File: src/rtl/eff_crop_win.sv
// eff_crop_win: crops the heff/veff-qualified pixel stream to a programmable
// rectangle, tags the last pixel of each window row (eop_out) and of the whole
// window (eol_out), and measures the input frame geometry.
module eff_crop_win #(
   parameter int dat_w = 8
) (
   input  logic             clk,
   input  logic             rst_n,
   input  logic             soft_rst,
   input  logic             op_start,
   input  logic [15:0]      crop_x0,
   input  logic [15:0]      crop_y0,
   input  logic [15:0]      crop_w,
   input  logic [15:0]      crop_h,
   output logic             req_out,
   input  logic             rdy_in,
   input  logic             heff_in,
   input  logic             veff_in,
   input  logic [dat_w-1:0] din,
   output logic             rdy_out,
   input  logic             req_in,
   output logic [dat_w-1:0] dout,
   output logic             eop_out,
   output logic             eol_out,
   output logic [15:0]      frm_w,
   output logic [15:0]      frm_h,
   output logic             frm_done,
   output logic             err_trunc
);

   typedef enum logic [1:0] {
      IDLE = 2'd0,
      SYNC = 2'd1,
      RUN  = 2'd2
   } state_t;

   state_t      state;
   state_t      state_nx;

   logic        full;
   logic        out_val;
   logic        acc;
   logic        run_acc;
   logic        win_acc;

   logic        heff_d;
   logic        veff_d;
   logic        hfall;
   logic        vfall;

   logic [15:0] x_cnt;
   logic [15:0] y_cnt;
   logic        x_nz;
   logic        y_inc;
   logic [15:0] y_meas;

   logic [15:0] x0_s;
   logic [15:0] y0_s;
   logic [15:0] w_s;
   logic [15:0] h_s;

   logic [16:0] x_end;
   logic [16:0] y_end;
   logic        in_win;
   logic        x_last;
   logic        y_last;
   logic        trunc;

   // Handshake and edge qualifiers
   assign rdy_out = full;
   assign out_val = req_in & full;
   assign acc     = req_out & rdy_in & heff_in & veff_in;
   assign hfall   = heff_d & ~heff_in;
   assign vfall   = veff_d & ~veff_in;

   // Counting is frozen outside RUN and in the cycle op_start re-arms the block
   assign run_acc = acc & (state == RUN) & ~op_start;
   assign win_acc = run_acc & in_win;

   // Window bounds in 17 bits so origin+size never wraps
   assign x_end  = {1'b0, x0_s} + {1'b0, w_s};
   assign y_end  = {1'b0, y0_s} + {1'b0, h_s};
   assign in_win = ({1'b0, x_cnt} >= {1'b0, x0_s}) & ({1'b0, x_cnt} < x_end) &
                   ({1'b0, y_cnt} >= {1'b0, y0_s}) & ({1'b0, y_cnt} < y_end);
   assign x_last = ({1'b0, x_cnt} == (x_end - 17'd1));
   assign y_last = ({1'b0, y_cnt} == (y_end - 17'd1));

   // Line count including a line whose hfall coincides with vfall
   assign x_nz   = (x_cnt != '0);
   assign y_inc  = hfall & x_nz;
   assign y_meas = (y_inc && (y_cnt != '1)) ? (y_cnt + 16'd1) : y_cnt;
   assign trunc  = (h_s != '0) & ({1'b0, y_meas} < y_end);

   // Next-state and upstream request
   always_comb begin
      state_nx = state;
      req_out  = 1'b0;
      if (soft_rst) begin
         state_nx = IDLE;
      end else if (op_start) begin
         state_nx = SYNC;
      end else if ((state == SYNC) && !veff_in) begin
         state_nx = RUN;
      end
      if (!soft_rst) begin
         case (state)
            SYNC:    req_out = 1'b1;
            RUN:     req_out = ~full | out_val;
            default: req_out = 1'b0;
         endcase
      end
   end

   // State register
   always_ff @(posedge clk or negedge rst_n) begin
      if (!rst_n) begin
         state <= IDLE;
      end else begin
         state <= state_nx;
      end
   end

   // Registered copies of the effective flags for edge detection
   always_ff @(posedge clk or negedge rst_n) begin
      if (!rst_n) begin
         heff_d <= 1'b0;
         veff_d <= 1'b0;
      end else if (soft_rst) begin
         heff_d <= 1'b0;
         veff_d <= 1'b0;
      end else begin
         heff_d <= heff_in;
         veff_d <= veff_in;
      end
   end

   // Shadow window: reloaded on arm and at each frame boundary
   always_ff @(posedge clk or negedge rst_n) begin
      if (!rst_n) begin
         x0_s <= '0;
         y0_s <= '0;
         w_s  <= '0;
         h_s  <= '0;
      end else if (soft_rst) begin
         x0_s <= '0;
         y0_s <= '0;
         w_s  <= '0;
         h_s  <= '0;
      end else if (op_start || vfall) begin
         x0_s <= crop_x0;
         y0_s <= crop_y0;
         w_s  <= crop_w;
         h_s  <= crop_h;
      end
   end

   // Saturating pixel and line position counters
   always_ff @(posedge clk or negedge rst_n) begin
      if (!rst_n) begin
         x_cnt <= '0;
         y_cnt <= '0;
      end else if (soft_rst || op_start) begin
         x_cnt <= '0;
         y_cnt <= '0;
      end else if (state == RUN) begin
         if (hfall) begin
            x_cnt <= '0;
         end else if (acc && (x_cnt != '1)) begin
            x_cnt <= x_cnt + 16'd1;
         end
         if (vfall) begin
            y_cnt <= '0;
         end else if (y_inc && (y_cnt != '1)) begin
            y_cnt <= y_cnt + 16'd1;
         end
      end
   end

   // Frame geometry measurement and end-of-frame pulses
   always_ff @(posedge clk or negedge rst_n) begin
      if (!rst_n) begin
         frm_w     <= '0;
         frm_h     <= '0;
         frm_done  <= 1'b0;
         err_trunc <= 1'b0;
      end else if (soft_rst) begin
         frm_w     <= '0;
         frm_h     <= '0;
         frm_done  <= 1'b0;
         err_trunc <= 1'b0;
      end else begin
         frm_done  <= 1'b0;
         err_trunc <= 1'b0;
         if ((state == RUN) && !op_start) begin
            if (hfall && x_nz) begin
               frm_w <= x_cnt;
            end
            if (vfall) begin
               frm_h     <= y_meas;
               frm_done  <= 1'b1;
               err_trunc <= trunc;
            end
         end
      end
   end

   // Single-entry output register with row/window end tags
   always_ff @(posedge clk or negedge rst_n) begin
      if (!rst_n) begin
         full    <= 1'b0;
         dout    <= '0;
         eop_out <= 1'b0;
         eol_out <= 1'b0;
      end else if (soft_rst) begin
         full    <= 1'b0;
         dout    <= '0;
         eop_out <= 1'b0;
         eol_out <= 1'b0;
      end else begin
         full <= win_acc | (full & ~out_val);
         if (win_acc) begin
            dout    <= din;
            eop_out <= x_last;
            eol_out <= x_last & y_last;
         end
      end
   end

endmodule

File: config.mk
export PLATFORM = ihp-sg13g2
export DESIGN_NAME = eff_crop_win
export DESIGN_NICKNAME = d
export VERILOG_FILES = /design/src/rtl/eff_crop_win.sv
export SDC_FILE = /design/constraint.sdc
export NUM_CORES = 1
export LEC_CHECK = 0
export ABC_AREA = 1
export BUFFER_PORTS_ARGS = -buffer_cell sg13g2_buf_2
export CORE_ASPECT_RATIO = 0.5
export CORE_MARGIN = 18
export CORE_UTILIZATION = 50
export CTS_CLUSTER_SIZE = 8
export DETAILED_ROUTE_END_ITERATION = 16
export PLACE_DENSITY_LB_ADDON = 0.25
export SKIP_CTS_REPAIR_TIMING = 1
export SLEW_MARGIN = 5
export SYNTH_ARGS = -nofsm -noshare
export SYNTH_HDL_FRONTEND = slang
export SYNTH_SLANG_ARGS = --single-unit
export TNS_END_PERCENT = 10
File: constraint.sdc
create_clock -name clk -period 4.9 [get_ports clk]
set_input_delay 0.49 -clock clk [delete_from_list [all_inputs] [get_ports clk]]
set_output_delay 0.49 -clock clk [all_outputs]
set_load 0.1 [all_outputs]
-- Yosys cells after proc, flatten, opt, wreduce, memory -nomap -nowiden
Index checks and enable logic that the tools add are counted.
- output and inout port bits: 46
- logic and storage cells: 121
- register bits: 145
- multiplexer cells: 42
- equal/unequal tests: 6
- $lt $le $gt $ge: 5
- reductions and logical operators: 22
- bitwise operators: 23
- $add $sub $neg: 6
- operator list (kind ; count):
    2-to-1 mux 16 bit ; 22
    < comparator 16 x 17 -> 1 bit ; 3
    adder 16 x 16 -> 17 bit ; 2
    == test 16 x 17 -> 1 bit ; 2
    subtractor 17 x 1 -> 17 bit (second input constant) ; 2
    adder 16 x 1 -> 16 bit (second input constant) ; 2
    >= comparator 16 bit ; 2
    != test 16 bit (second input constant) ; 2
    nonzero test 16 bit ; 2
    AND 1 bit ; 16
    2-to-1 mux 8 bit ; 2
    2-to-1 mux 1 bit ; 14
    nonzero test 2 bit ; 6
    2-to-1 mux 2 bit ; 3
    AND reduction 2 bit ; 3
    nonzero test 3 bit ; 2
    logical AND 1 bit ; 5
    inverter 1 bit ; 5
    == test 2 x 1 -> 1 bit (second input constant) ; 1
    == test 2 bit (second input constant) ; 1
    zero test 1 bit ; 2
    logical OR 1 bit ; 2
    OR 1 bit ; 2
    one-hot mux 1 bit (2 select lines) ; 1

-- Depth between registers and ports, before layout
Gate-level depths: netlist (run 1).
- depth after elaboration: 12
- mapped depth: 30

-- Worst setup path after synthesis (run 1)
No wires, ideal clock.
- path type: reg-to-reg
- start point: register w_s[0]
- end point: register eol_out
- data required time: 4.780 ns
- library setup time: 0.120 ns
- slack: 2.665 ns
- stages on the path, launching flop included: 28
- path buffers: 0
- arrival time: 2.115 ns
- clock period less this slack: 2.235 ns
- cell sequence: dfrbpq_1 > nand2_2 > o21ai_1 > nand2_2 > nand3_1 > nand2_1 > nand2b_1 > nand2_1 > nor2_1 > and2_1 > nand2_2 > nor2_2 > nand2_2 > nor2b_2 > nand2_1 > inv_2 > nand2_2 > inv_2 > nand2_2 > nor2b_2 > inv_1 > a21oi_1 > nand2_1 > xnor2_1 > nand3_1 > nor2_1 > nand2_2 > nand2_1
- word-level cells in the longest chain between the ends: 7
- elaborated cells on any way between the ends: 12
- classes of those cells: add/sub (2); order compare (1); eq/ne (1); mux (2); bitwise (5); reduce/logical (1)
- RTL lines (what ; line ; text):
    start, declared ; 59 ; logic [15:0] w_s;
    start signal, assigned ; 152 ; w_s <= crop_w;
    adder 16 x 16 -> 17 bit (*) ; 81 ; assign x_end = {1'b0, x0_s} + {1'b0, w_s};
    branches (longest 6 deep; another with subtractor 17 x 1 -> 17 bit) ; -- ;
    end signal, assigned ; 224 ; eol_out <= x_last & y_last;
    end, declared ; 24 ; output logic eol_out,
Mark *: on every way between the ends. The select of a mux whose other input is x is not followed.
A chain may end at the register's enable or synchronous reset.

-- Worst setup path after layout (run 1)
- start point: register h_s[0]
- end point: register dout[1]
- word-level cells in the longest chain between the ends: 5
- RTL lines (what ; line ; text):
    start, declared ; 60 ; logic [15:0] h_s;
    start signal, assigned ; 153 ; h_s <= crop_h;
    adder 16 x 16 -> 17 bit ; 82 ; assign y_end = {1'b0, y0_s} + {1'b0, h_s};
    < comparator 16 x 17 -> 1 bit ; 84 ; ({1'b0, y_cnt} >= {1'b0, y0_s}) & ({1'b0, y_cnt} < y_end);
    AND 1 bit ; 84 ;
    AND 1 bit ; 78 ; assign win_acc = run_acc & in_win;
    nonzero test 2 bit (no line) ; -- ;
    end signal, assigned ; 222 ; dout <= din;
    end, declared ; 22 ; output logic [dat_w-1:0] dout,
Every way passes these cells.

==> impl.org, run 1 <==
** Logic synthesis
- Multiplexer share of the synthesized area :: 0%
- Largest family of logic cells by synthesized area :: simple AND/OR/NAND/NOR gates
- In this run, distinct cell masters in the synthesized netlist total 31.
- Summing every instance area after synthesis gives 17700 um2.
- The share of the Yosys chip area taken by registers is 40.2%.
- sg13g2_dfrbpq_1 takes more of the synthesized area than any other cell.
- Post-synthesis xor/xnor area fraction :: 3.37%
- Mean post-synth cell area :: 12.2 um2
- For this run, the number of Yosys warnings is 1.
- The synthesized netlist devotes 11.7% of its cell area to compound gates.
- Of the total synthesized cell area, the portion taken by AND, OR, NAND and NOR gates is 36.0%.
- After technology mapping, the gate count stands at 1449.
- In this run, synthesis produced a sequential element count of 145.
- The synthesized design devotes to its leading area cell type 40.2% of total area.
- Synth top area cells :: sg13g2_dfrbpq_1 40%, sg13g2_nand2_1 16%, sg13g2_nand3_1 8.5%
- Counting every net in the synthesized netlist gives 1529.

** GRT
- After global routing the overflow that remains totals 0.
- Wire length of the first global-routing pass :: 62700 um
- Global routing used 10.2% of the available tracks.
- The number of global-route vias before repair came to 9915.
- The number of antenna violations at the first check in global routing was 0.
- Entering global routing, the biggest net connects 17 pins.

** Finish
- At the end of the flow, the number of nets in the layout was 1729.
- Count of inserted antenna diode cells :: 0
- The area growth from synthesis to layout is 16.0%.
- The library cell used most frequently in the layout, excluding fill and tap cells, is sg13g2_nand2_1.
- Excluding fillers, the count of instances in the completed layout stands at around 1.7k.
- Leading cell types in the layout, fill and taps excluded :: 393 x sg13g2_nand2_1, 226 x sg13g2_inv_1, 166 x sg13g2_nand3_1
- The post-route netlist has a little over an eighth of its cells at a drive strength greater than 1.

** Pwr
- Total chip power :: 3.46 mW
- Power per cell area :: roughly 170 nW/um2
- Comb pwr share :: 10.4%
- Net switching is 20.3% of the power.
- Cell internal power was estimated by the tool at 2.76 mW.
- Sequential fraction of design power :: 48.4%
- Clock network fraction of total power :: between 40% and 50%
- Summed over all cells, the static leakage comes to 961 nW.
- VDD sags by at most 4.18 mV.
- In this run the power spent charging and discharging nets is 0.705 mW.

** STA
- Setup repair after global routing left no endpoint under its margin.
- Minimum period implied by the final worst setup slack :: 2.75 ns
- Timing would allow up to 0.364 GHz.
- Slew HR :: ~87%
- Final sum of negative setup slack :: 0 ns
- Dividing the final minimum period by the clock period gives 56.1%.
- The max-fanout violation count was 1.
- The clock arrives with 0.00857 ns of skew.
- The number of hold-slack violations in the final timing report was 0.
- For the pin with the worst max-slew slack, the measured transition is 0.337 ns.
- Final setup vio count :: 0
- Total count of max-transition violations in the final report :: 0

** Setup path
- Tracing the worst setup path back leads to its startpoint at h_s[0].
- The critical path is of the reg2reg type.
- Data arrives at the worst endpoint at between 2 and 3 ns.
- The worst setup path is captured at a register.
- The worst register-to-register path begins at h_s[0].
- On the critical path, the stage with the largest delay is an instance of sg13g2_dfrbpq_1.
- Critical path required time :: 5.15 ns
- Cell family with the largest share of critical-path delay :: simple AND/OR/NAND/NOR gates
- Together, buffers and inverters on the worst path number 1.
- Of all nets on the critical path, the largest fanout is 8.
- Category of the worst setup path launch point :: register
- Largest stage delay, worst path :: between 0.2 and 0.25 ns

** Route
- WL Metal2 :: 20400 um
- Detailed routing placed a total of 17100 um of wire on Metal3.
- Post-detailed-route DRC marker count :: 0
- Via count :: 9926
- In the routed layout, each cell is associated on average with a via count of ~6.0.
- Average routed wire per standard cell :: 23.5 um
- The pre-antenna-repair detailed-routing pass consisted of 5 iterations.
- Summed over all layers, the routed wires come to 39100 um.
- Drt first-iter violations :: about 610
- Summed over all nets, wire length on Metal4 after detailed routing comes to 1530 um.
- Number of antenna-violating nets in the routed design :: 0

** Clock tree
- Clock-pin slew of the registers on the worst-case setup and hold paths :: 0.03 ns
- The clock reaches the later pin of the worst-skew pair after 0.37 ns.
- TritonCTS built the clock tree.
- The clock tree synthesis step divided the H-tree into 5 levels.
- The clock net in this run drives a total of 145 sinks.
- CTS buffer count :: 49
- CTS Buffer Depth :: 3
- In this run the clock root is driven by a sg13g2_buf_8.

** Floorplan
- The floorplan step defined a core boundary enclosing 34100 um2.
- In this run the count of I/O pins placed on the die edge is 126.
- The floorplan step set the die height to 169 um.
- Die outline area :: 51000 um2
- Std-Cell Rows :: 34
- Width of the die :: a little over 300 um
- Tap Cells :: 0
- Initial cell density of the core :: 51.8%

** Place
- Weighted congestion at the end of routability-driven global placement :: 0.474
- Count of buffers inserted at the top-level ports :: roughly 130
- Half-perimeter wire length after placement :: 31600 um
- Once placement completed, the tool counted placed cells totaling 1598.

** Worst hold path
- Min-delay src :: frm_w[5]
- In this run the worst hold path is classified as reg2reg.

** Run status
- Failing checks :: max-fanout violations
- The run finished, with violations left.

** Flow run
- Max-cap violations in this run came to 0.
[stage by stage]
| stage | hold slack [ns] | utilization (%) | worst slack (ns) | cell area (um2) |
|---|---|---|---|---|
| 2_1_floorplan | 0.277 | - | 2.66 | 17700 |
| 3_3_place_gp | 0.277 | 55.5 | 2.33 | 18900 |
| 3_5_place_dp | 0.281 | 55.5 | 2.20 | 18900 |
| 4_1_cts | 0.266 | 60.1 | 2.18 | 20500 |
| 5_1_grt | 0.255 | 60.1 | 1.78 | 20500 |
| 6_report | 0.284 | 60.1 | 2.15 | 20500 |
[kinds of logic (layout without fill, tap and decap cells)]
logic type                Yosys count  count (layout)
and+or+nand+nor                   785             785
DFF                               145             145
xor gates and xnor gates           41              41
AOI/OAI and AO/OA                 220             220
buffers and inverters             258             471
[worst paths after layout]
kind | end | slack (ns) | cells past startpoint
max in group asynchronous | x_cnt[8] | 3.27 | 6
worst max register to register | dout[1] | 2.15 | 25
worst min register to register | frm_w[5] | 0.28 | 2
worst max-delay path | dout[1] | 2.15 | 25
min in group asynchronous | h_s[11] | 0.38 | 1
worst min-delay path | frm_w[5] | 0.28 | 2
[Yosys cell counts (all sizes together)]
cell type / count
a21oi: 47
a221oi: 4
a22oi: 28
and2: 9
and3: 1
buf: 45
dfrbpq: 145
inv: 213
nand2: 426
nand2b: 24
nand3: 166
nand3b: 2
nand4: 11
nor2: 113
nor2b: 12
nor3: 13
nor4: 6
o21ai: 141
or2: 2
xnor2: 29
xor2: 12
[worst register-to-register path, stage by stage (launching register included)]
cell	delay, ns
sg13g2_dfrbpq_1	0.23
sg13g2_nand2_2	0.08
sg13g2_o21ai_1	0.18
sg13g2_nand2_2	0.08
sg13g2_nand3_1	0.06
sg13g2_nand3_1	0.10
sg13g2_nand2_1	0.08
sg13g2_nand3_1	0.15
sg13g2_nand2_2	0.06
sg13g2_nand3_1	0.17
sg13g2_nand2_2	0.08
sg13g2_nand3_1	0.13
sg13g2_nand2_1	0.07
sg13g2_nand2b_2	0.08
sg13g2_nand2_2	0.04
sg13g2_nand3_1	0.17
sg13g2_nand2_2	0.11
sg13g2_a21oi_2	0.07
sg13g2_nand2_1	0.05
sg13g2_nand2_1	0.05
sg13g2_nand2_1	0.04
sg13g2_nand2b_1	0.10
sg13g2_nand2_2	0.09
sg13g2_buf_1	0.18
sg13g2_nand3_1	0.11
sg13g2_nand2_1	0.05
[registers in the layout, indices dropped and copies added (netlist names)]
signal     flops
frm_done       1
frm_w         16
h_s           16
state          2
w_s           16
err_trunc      1
x0_s          16
y0_s          16
heff_d         1
frm_h         16
rdy_out        1
eop_out        1
x_cnt         16
dout           8
eol_out        1
y_cnt         16
veff_d         1
[power by group through the flow]
| stage | clock network [mW] | registers (mW) | logic (mW) |
|---|---|---|---|
| finish | 1.43 | 1.68 | 0.360 |
| global route | 1.50 | 1.68 | 0.407 |
| CTS | 1.43 | 1.68 | 0.356 |
| detailed placement | 0 | 1.69 | 0.353 |
| global placement | 0 | 1.69 | 0.344 |
| floorplan | 0 | 1.68 | 0.254 |
[area by class of cell]
class | count | area (um2)
clock buffer | 49 | 1500
clock inverter | 15 | 81.6
sequential | 145 | 7100
inverter | 213 | 1160
fill | 1903 | 13600
multi-input combinational | 1046 | 9030
timing repair buffer | 194 | 1630
[per-layer routing]
metal | part of all wire [%] | vias up | GRT usage [%]
Metal5 | 0.18 | - | 0
Metal4 | 3.9 | 4 | 0.413
Metal3 | 44 | 291 | 16.5
Metal2 | 52 | 4459 | 24.6
Metal1 | - | 5172 | -
(Power assumes the default switching activity.)
==> inputs of run 2 (changes only) <==
--- a/config.mk
+++ b/config.mk
@@ -5,7 +5,7 @@
 export SDC_FILE = /design/constraint.sdc
 export NUM_CORES = 1
 export LEC_CHECK = 0
-export ABC_AREA = 1
+export ABC_AREA = 0
 export BUFFER_PORTS_ARGS = -buffer_cell sg13g2_buf_2
 export CORE_ASPECT_RATIO = 0.5
 export CORE_MARGIN = 18
==> constraint.sdc (replaced) <==
create_clock -name clk -period 2.3 [get_ports clk]
set_input_delay 0.23 -clock clk [delete_from_list [all_inputs] [get_ports clk]]
set_output_delay 0.23 -clock clk [all_outputs]
set_load 0.1 [all_outputs]
==> impl.org, run 2 <==
** Floorplan
- Core Region :: 39800 um2 (was 34100 um2)
- Std-Cell Rows :: 37 (was 34)
- Tap Cells :: 0 (unchanged)
- Die outline area :: 57400 um2 (was 51000 um2)
- The width of the die came to 321 um (was 302 um).
- The die boundary height is 179 um (was 169 um).
- Initial cell density of the core :: 51.1% (was 51.8%)
- I/O pin cnt :: 126 (unchanged)

** Pwr
- Largest voltage drop on the vdd net :: 15.9 mV (was 4.18 mV)
- Power per cell area :: 346 nW/um2 (was 169 nW/um2)
- The relative contribution of the clock network to total power came to 47.0% (was 41.2%).
- Fraction of power spent switching nets :: 20.2% (was 20.3%)
- The portion of total power attributed to sequential cells was 40.1% (was 48.4%).
- Net switching power :: 1.81 mW (was 0.705 mW)
- The share of power burned in combinational logic was 12.9% (was 10.4%).
- Int Pwr :: 7.13 mW (was 2.76 mW)
- The standby leakage power is 1040 nW (was 961 nW).
- The power after layout was 8.94 mW (was 3.46 mW).

** Worst hold path
- Number of cells traversed by the worst hold path :: 3 (was 2)
- Hold EP :: dout[0] (was frm_w[5])
- Worst hold-check path type :: in2reg (was reg2reg)
- Min-delay src :: din[0] (was frm_w[5])

** Clock tree
- CTS Buffer Depth :: 3 (unchanged)
- Clock-pin slew of the registers on the worst-case setup and hold paths :: 0.02 ns (was 0.03 ns)
- CTS buffer count :: 49 (unchanged)
- Clock tree root buffer cell :: sg13g2_buf_16 (was sg13g2_buf_8)
- The number of levels in the clock H-tree came to 5 (unchanged).
- Clock latency at the later pin of the worst-skew pair :: 0.29 ns (was 0.37 ns)
- The TritonCTS clock tree was done (unchanged).
- Clock sink total :: 145 (unchanged)

** Finish
- The final cell utilization of the core was 65.0% (was 60.1%).
- Share of post-route cells with drive strength above 1 :: 12.4% (was 13.5%)
- The most common cell after layout, fill and taps aside is sg13g2_buf_1 (was sg13g2_nand2_1).
- Leading cell types in the layout, fill and taps excluded :: 385 x sg13g2_buf_1, 241 x sg13g2_nand2_1, 206 x sg13g2_o21ai_1 (was 393 x sg13g2_nand2_1, 226 x sg13g2_inv_1, 166 x sg13g2_nand3_1)
- The net count of the finished layout came to 2082 (was 1729).
- The area growth from synthesis to layout came to 27.1% (was 16.0%).
- The number of antenna repair diodes is 0 (unchanged).
- Number of fill cells :: 2046 (was 1903)

** STA
- The actual slew at the worst max-slew pin was 0.341 ns (was 0.337 ns).
- Pins over their fanout limit :: 1 (unchanged)
- The final-report setup violation count came to 12 (was 0).
- The setup slack after layout came to -0.448 ns (was 2.15 ns).
- RSZ-0062 raised after global routing :: yes (was no)
- Largest clock skew in the final design :: 0.00656 ns (was 0.00857 ns)
- The final cycle utilization of the critical path was 119% (was 56.1%).
- Total count of max-transition violations in the final report :: 0 (unchanged)
- Maximum frequency from static timing analysis :: 0.364 GHz (about the same)
- The remaining max-slew budget at the tightest pin came to 86.4% (was 86.6%).
- The tightest hold margin came to 0.106 ns (was 0.284 ns).
- Number of hold violations in the final report :: 0 (unchanged)
- The minimum clock period after layout came to 2.75 ns (about the same).

** Logic synthesis
- Mapped Cells :: 1553 (was 1449)
- The share of Yosys cell area claimed by the top area cell type is 34.9% (was 40.2%).
- The register bit count reported by yosys is 145 (unchanged).
- The synthesized cell area came to 20400 um2 (was 17700 um2).
- Ys Warns :: 1 (unchanged)
- Sequential element share of the synthesized area :: 34.9% (was 40.2%)
- Synth top area cells :: sg13g2_dfrbpq_1 35%, sg13g2_o21ai_1 9.2%, sg13g2_nand2_1 8.6% (was sg13g2_dfrbpq_1 40%, sg13g2_nand2_1 16%, sg13g2_nand3_1 8.5%)
- Synthesized netlist net count :: 1633 (was 1529)
- Dominant synthesized flop cell :: sg13g2_dfrbpq_1 (unchanged)
- Most instantiated cells after synthesis: 241 x sg13g2_nand2_1, 206 x sg13g2_o21ai_1, 145 x sg13g2_dfrbpq_1, 114 x sg13g2_buf_1, 97 x sg13g2_a21oi_1 (was 393 x sg13g2_nand2_1, 211 x sg13g2_inv_1, 166 x sg13g2_nand3_1, 145 x sg13g2_dfrbpq_1, 141 x sg13g2_o21ai_1).
- Top-count cell post-synth :: sg13g2_nand2_1 (unchanged)
- The most area-hungry cell type in the Yosys netlist is sg13g2_dfrbpq_1 (unchanged).
- The average footprint of a synthesized cell was 13.1 um2 (was 12.2 um2).
- The count of unique library cells instantiated by Yosys is 37 (was 31).

** Setup path
- The minimum setup slack among reg-to-reg paths is -0.45 ns (was 2.15 ns).
- The signal on the critical path passes through a21oi_2 -> a221oi_1 -> a221oi_1 -> nor2_2 -> a221oi_1 -> xor2_1 -> buf_8 -> o21ai_1 -> nor4_2 -> buf_1 -> nor3_1 -> a221oi_1 -> nor4_2 -> o21ai_1 -> a221oi_1 -> buf_1 -> nor2_2 -> mux2_1.
- Worst reg2reg startpoint :: w_s[0] (was h_s[0])
- The element type at the critical path start is a register (unchanged).
- By instance count, the cell type seen most on the critical path is sg13g2_a221oi_1.
- Critical path required time :: 2.47 ns (was 5.15 ns)
- Cell type of the slowest stage on the worst timing path :: sg13g2_a221oi_1 (was sg13g2_dfrbpq_1)
- Critical Path Start :: w_s[0] (was h_s[0])
- The cell count of the worst reg-to-reg path came to 18 (was 25).
- CP endpoint kind :: register (unchanged)
- Critical register-to-register path endpoint :: eol_out (was dout[1])
- Largest stage delay, worst path :: 0.32 ns (was 0.23 ns)
- Crit path max fanout :: 4 (was 8)
- The kind of critical path is reg2reg (unchanged).
- The data arrival time at the worst-slack endpoint was 2.92 ns (was 2.99 ns).

** Route
- Sum of routed wire length over all layers :: 46200 um (was 39100 um)
- The number of violations reported at the end of detailed-routing iteration 0 was 876 (was 613).
- The average via count per standard cell is 6.08 (was 5.97).
- The first-pass iteration count of the detailed router is 5 (unchanged).
- Via count :: 12.2k (was 9926)
- Number of antenna-violating nets in the routed design :: 0 (unchanged)
- Post-detailed-route DRC marker count :: 0 (unchanged)
- The average wire length per cell after detail routing was 22.9 um (was 23.5 um).

** GRT
- Initial antenna violation count :: 0 (unchanged)
- Residual overflow from global routing :: 0 (unchanged)
- Wire length of the first global-routing pass :: 74000 um (was 62700 um)
- The aggregate global-route resource usage came to 10.5% (was 10.2%).
- The pin count of the biggest net entering global routing is 17 (unchanged).
- The number of global-route vias before repair is 11.7k (was 9915).

** Place
- The final estimated routing congestion in global placement is 0.467 (was 0.474).
- The HPWL reported at the end of detailed placement came to 36900 um (was 31600 um).
- The post-placement worst setup slack was -0.437 ns (was 2.20 ns).
- Count of buffers inserted at the top-level ports :: 125 (unchanged)

** Run status
- Status: finished with violations (unchanged).
- Failing checks :: max-fanout violations, negative setup slack (was max-fanout violations)

** Flow run
- The number of maximum-capacitance constraint violations came to 0 (unchanged).
[run 2: cell types whose count changed after synthesis, sizes merged, moves of 18 or more]
cell | before | now
and2 | 9 | 51
o21ai | 141 | 206
nand2 | 426 | 242
buf | 45 | 152
inv | 213 | 79
xnor2 | 29 | 79
a21o | 0 | 32
nand3 | 166 | 42
a21oi | 47 | 99
or2 | 2 | 20
a221oi | 4 | 36
nor3 | 13 | 49
[run 2: worst max-delay path by stage]
stage,to,slack (ns),cells after the start
global route,eol_out,-0.59,18
finish,eol_out,-0.45,18
floorplan,eol_out,-0.26,18
detailed placement,dout[1],-0.44,18
CTS,dout[1],-0.46,18
global placement,dout[2],-0.29,18
[run 2: stage by stage]
step / cells / cell area [um2] / TNS (ns)
2_1_floorplan: 1553 / 20400 / -2.78
3_3_place_gp: 1943 / 23400 / -3.21
3_5_place_dp: 1943 / 23400 / -4.77
4_1_cts: 2007 / 25700 / -5.14
5_1_grt: 2015 / 25900 / -6.69
6_report: 2015 / 25900 / -4.85
[run 2: layout make-up]
type / instances / area, um2 / share of cell area, %
multi-input cells: 1177 / 11600 / 44.7
flip-flops and latches: 145 / 7110 / 27.5
repair buffers: 550 / 4440 / 17.2
clock buffers: 49 / 2220 / 8.59
inverters: 79 / 432 / 1.67
clock inverters: 15 / 81.6 / 0.316
[run 2: logic make-up (layout without fill, tap and decap cells)]
kind of cell              after synthesis  count (layout)  share of synthesized area (%)
DFF                                   145             145                           34.9
and+or+nand+nor                       646             646                           27.5
buffers and inverters                 231             693                           8.65
xor gates and xnor gates              102             102                           7.28
muxes                                  12              12                           1.07
AOI/OAI and AO/OA                     417             417                           20.6
[run 2: per-layer routing]
layer | vias to the layer above | GRT usage (%) | wire length, um
Metal5 | - | 0 | 50
Metal4 | 5 | 0.0690 | 2390
Metal3 | 441 | 13.9 | 16600
Metal2 | 5450 | 29.9 | 27100
Metal1 | 6350 | - | -
[run 2: power by group through the flow]
| stage | clock network (mW) | logic [mW] | registers (mW) |
|---|---|---|---|
| 5_1_grt | 4.35 | 1.28 | 3.59 |
| 6_report | 4.20 | 1.16 | 3.58 |
| 3_3_place_gp | 0 | 1.07 | 3.60 |
| 2_1_floorplan | 0 | 0.783 | 3.56 |
| 3_5_place_dp | 0 | 1.12 | 3.60 |
| 4_1_cts | 4.22 | 1.13 | 3.58 |
[run 2: critical path, delay by kind of cell, from the launching register on]
family / cells / cell delay [ns]
compound gates: 8 / 1.23
mux: 1 / 0.17
buf+inv: 3 / 0.32
xor+xnor: 1 / 0.17
flops: 1 / 0.18
simple gates: 5 / 0.56
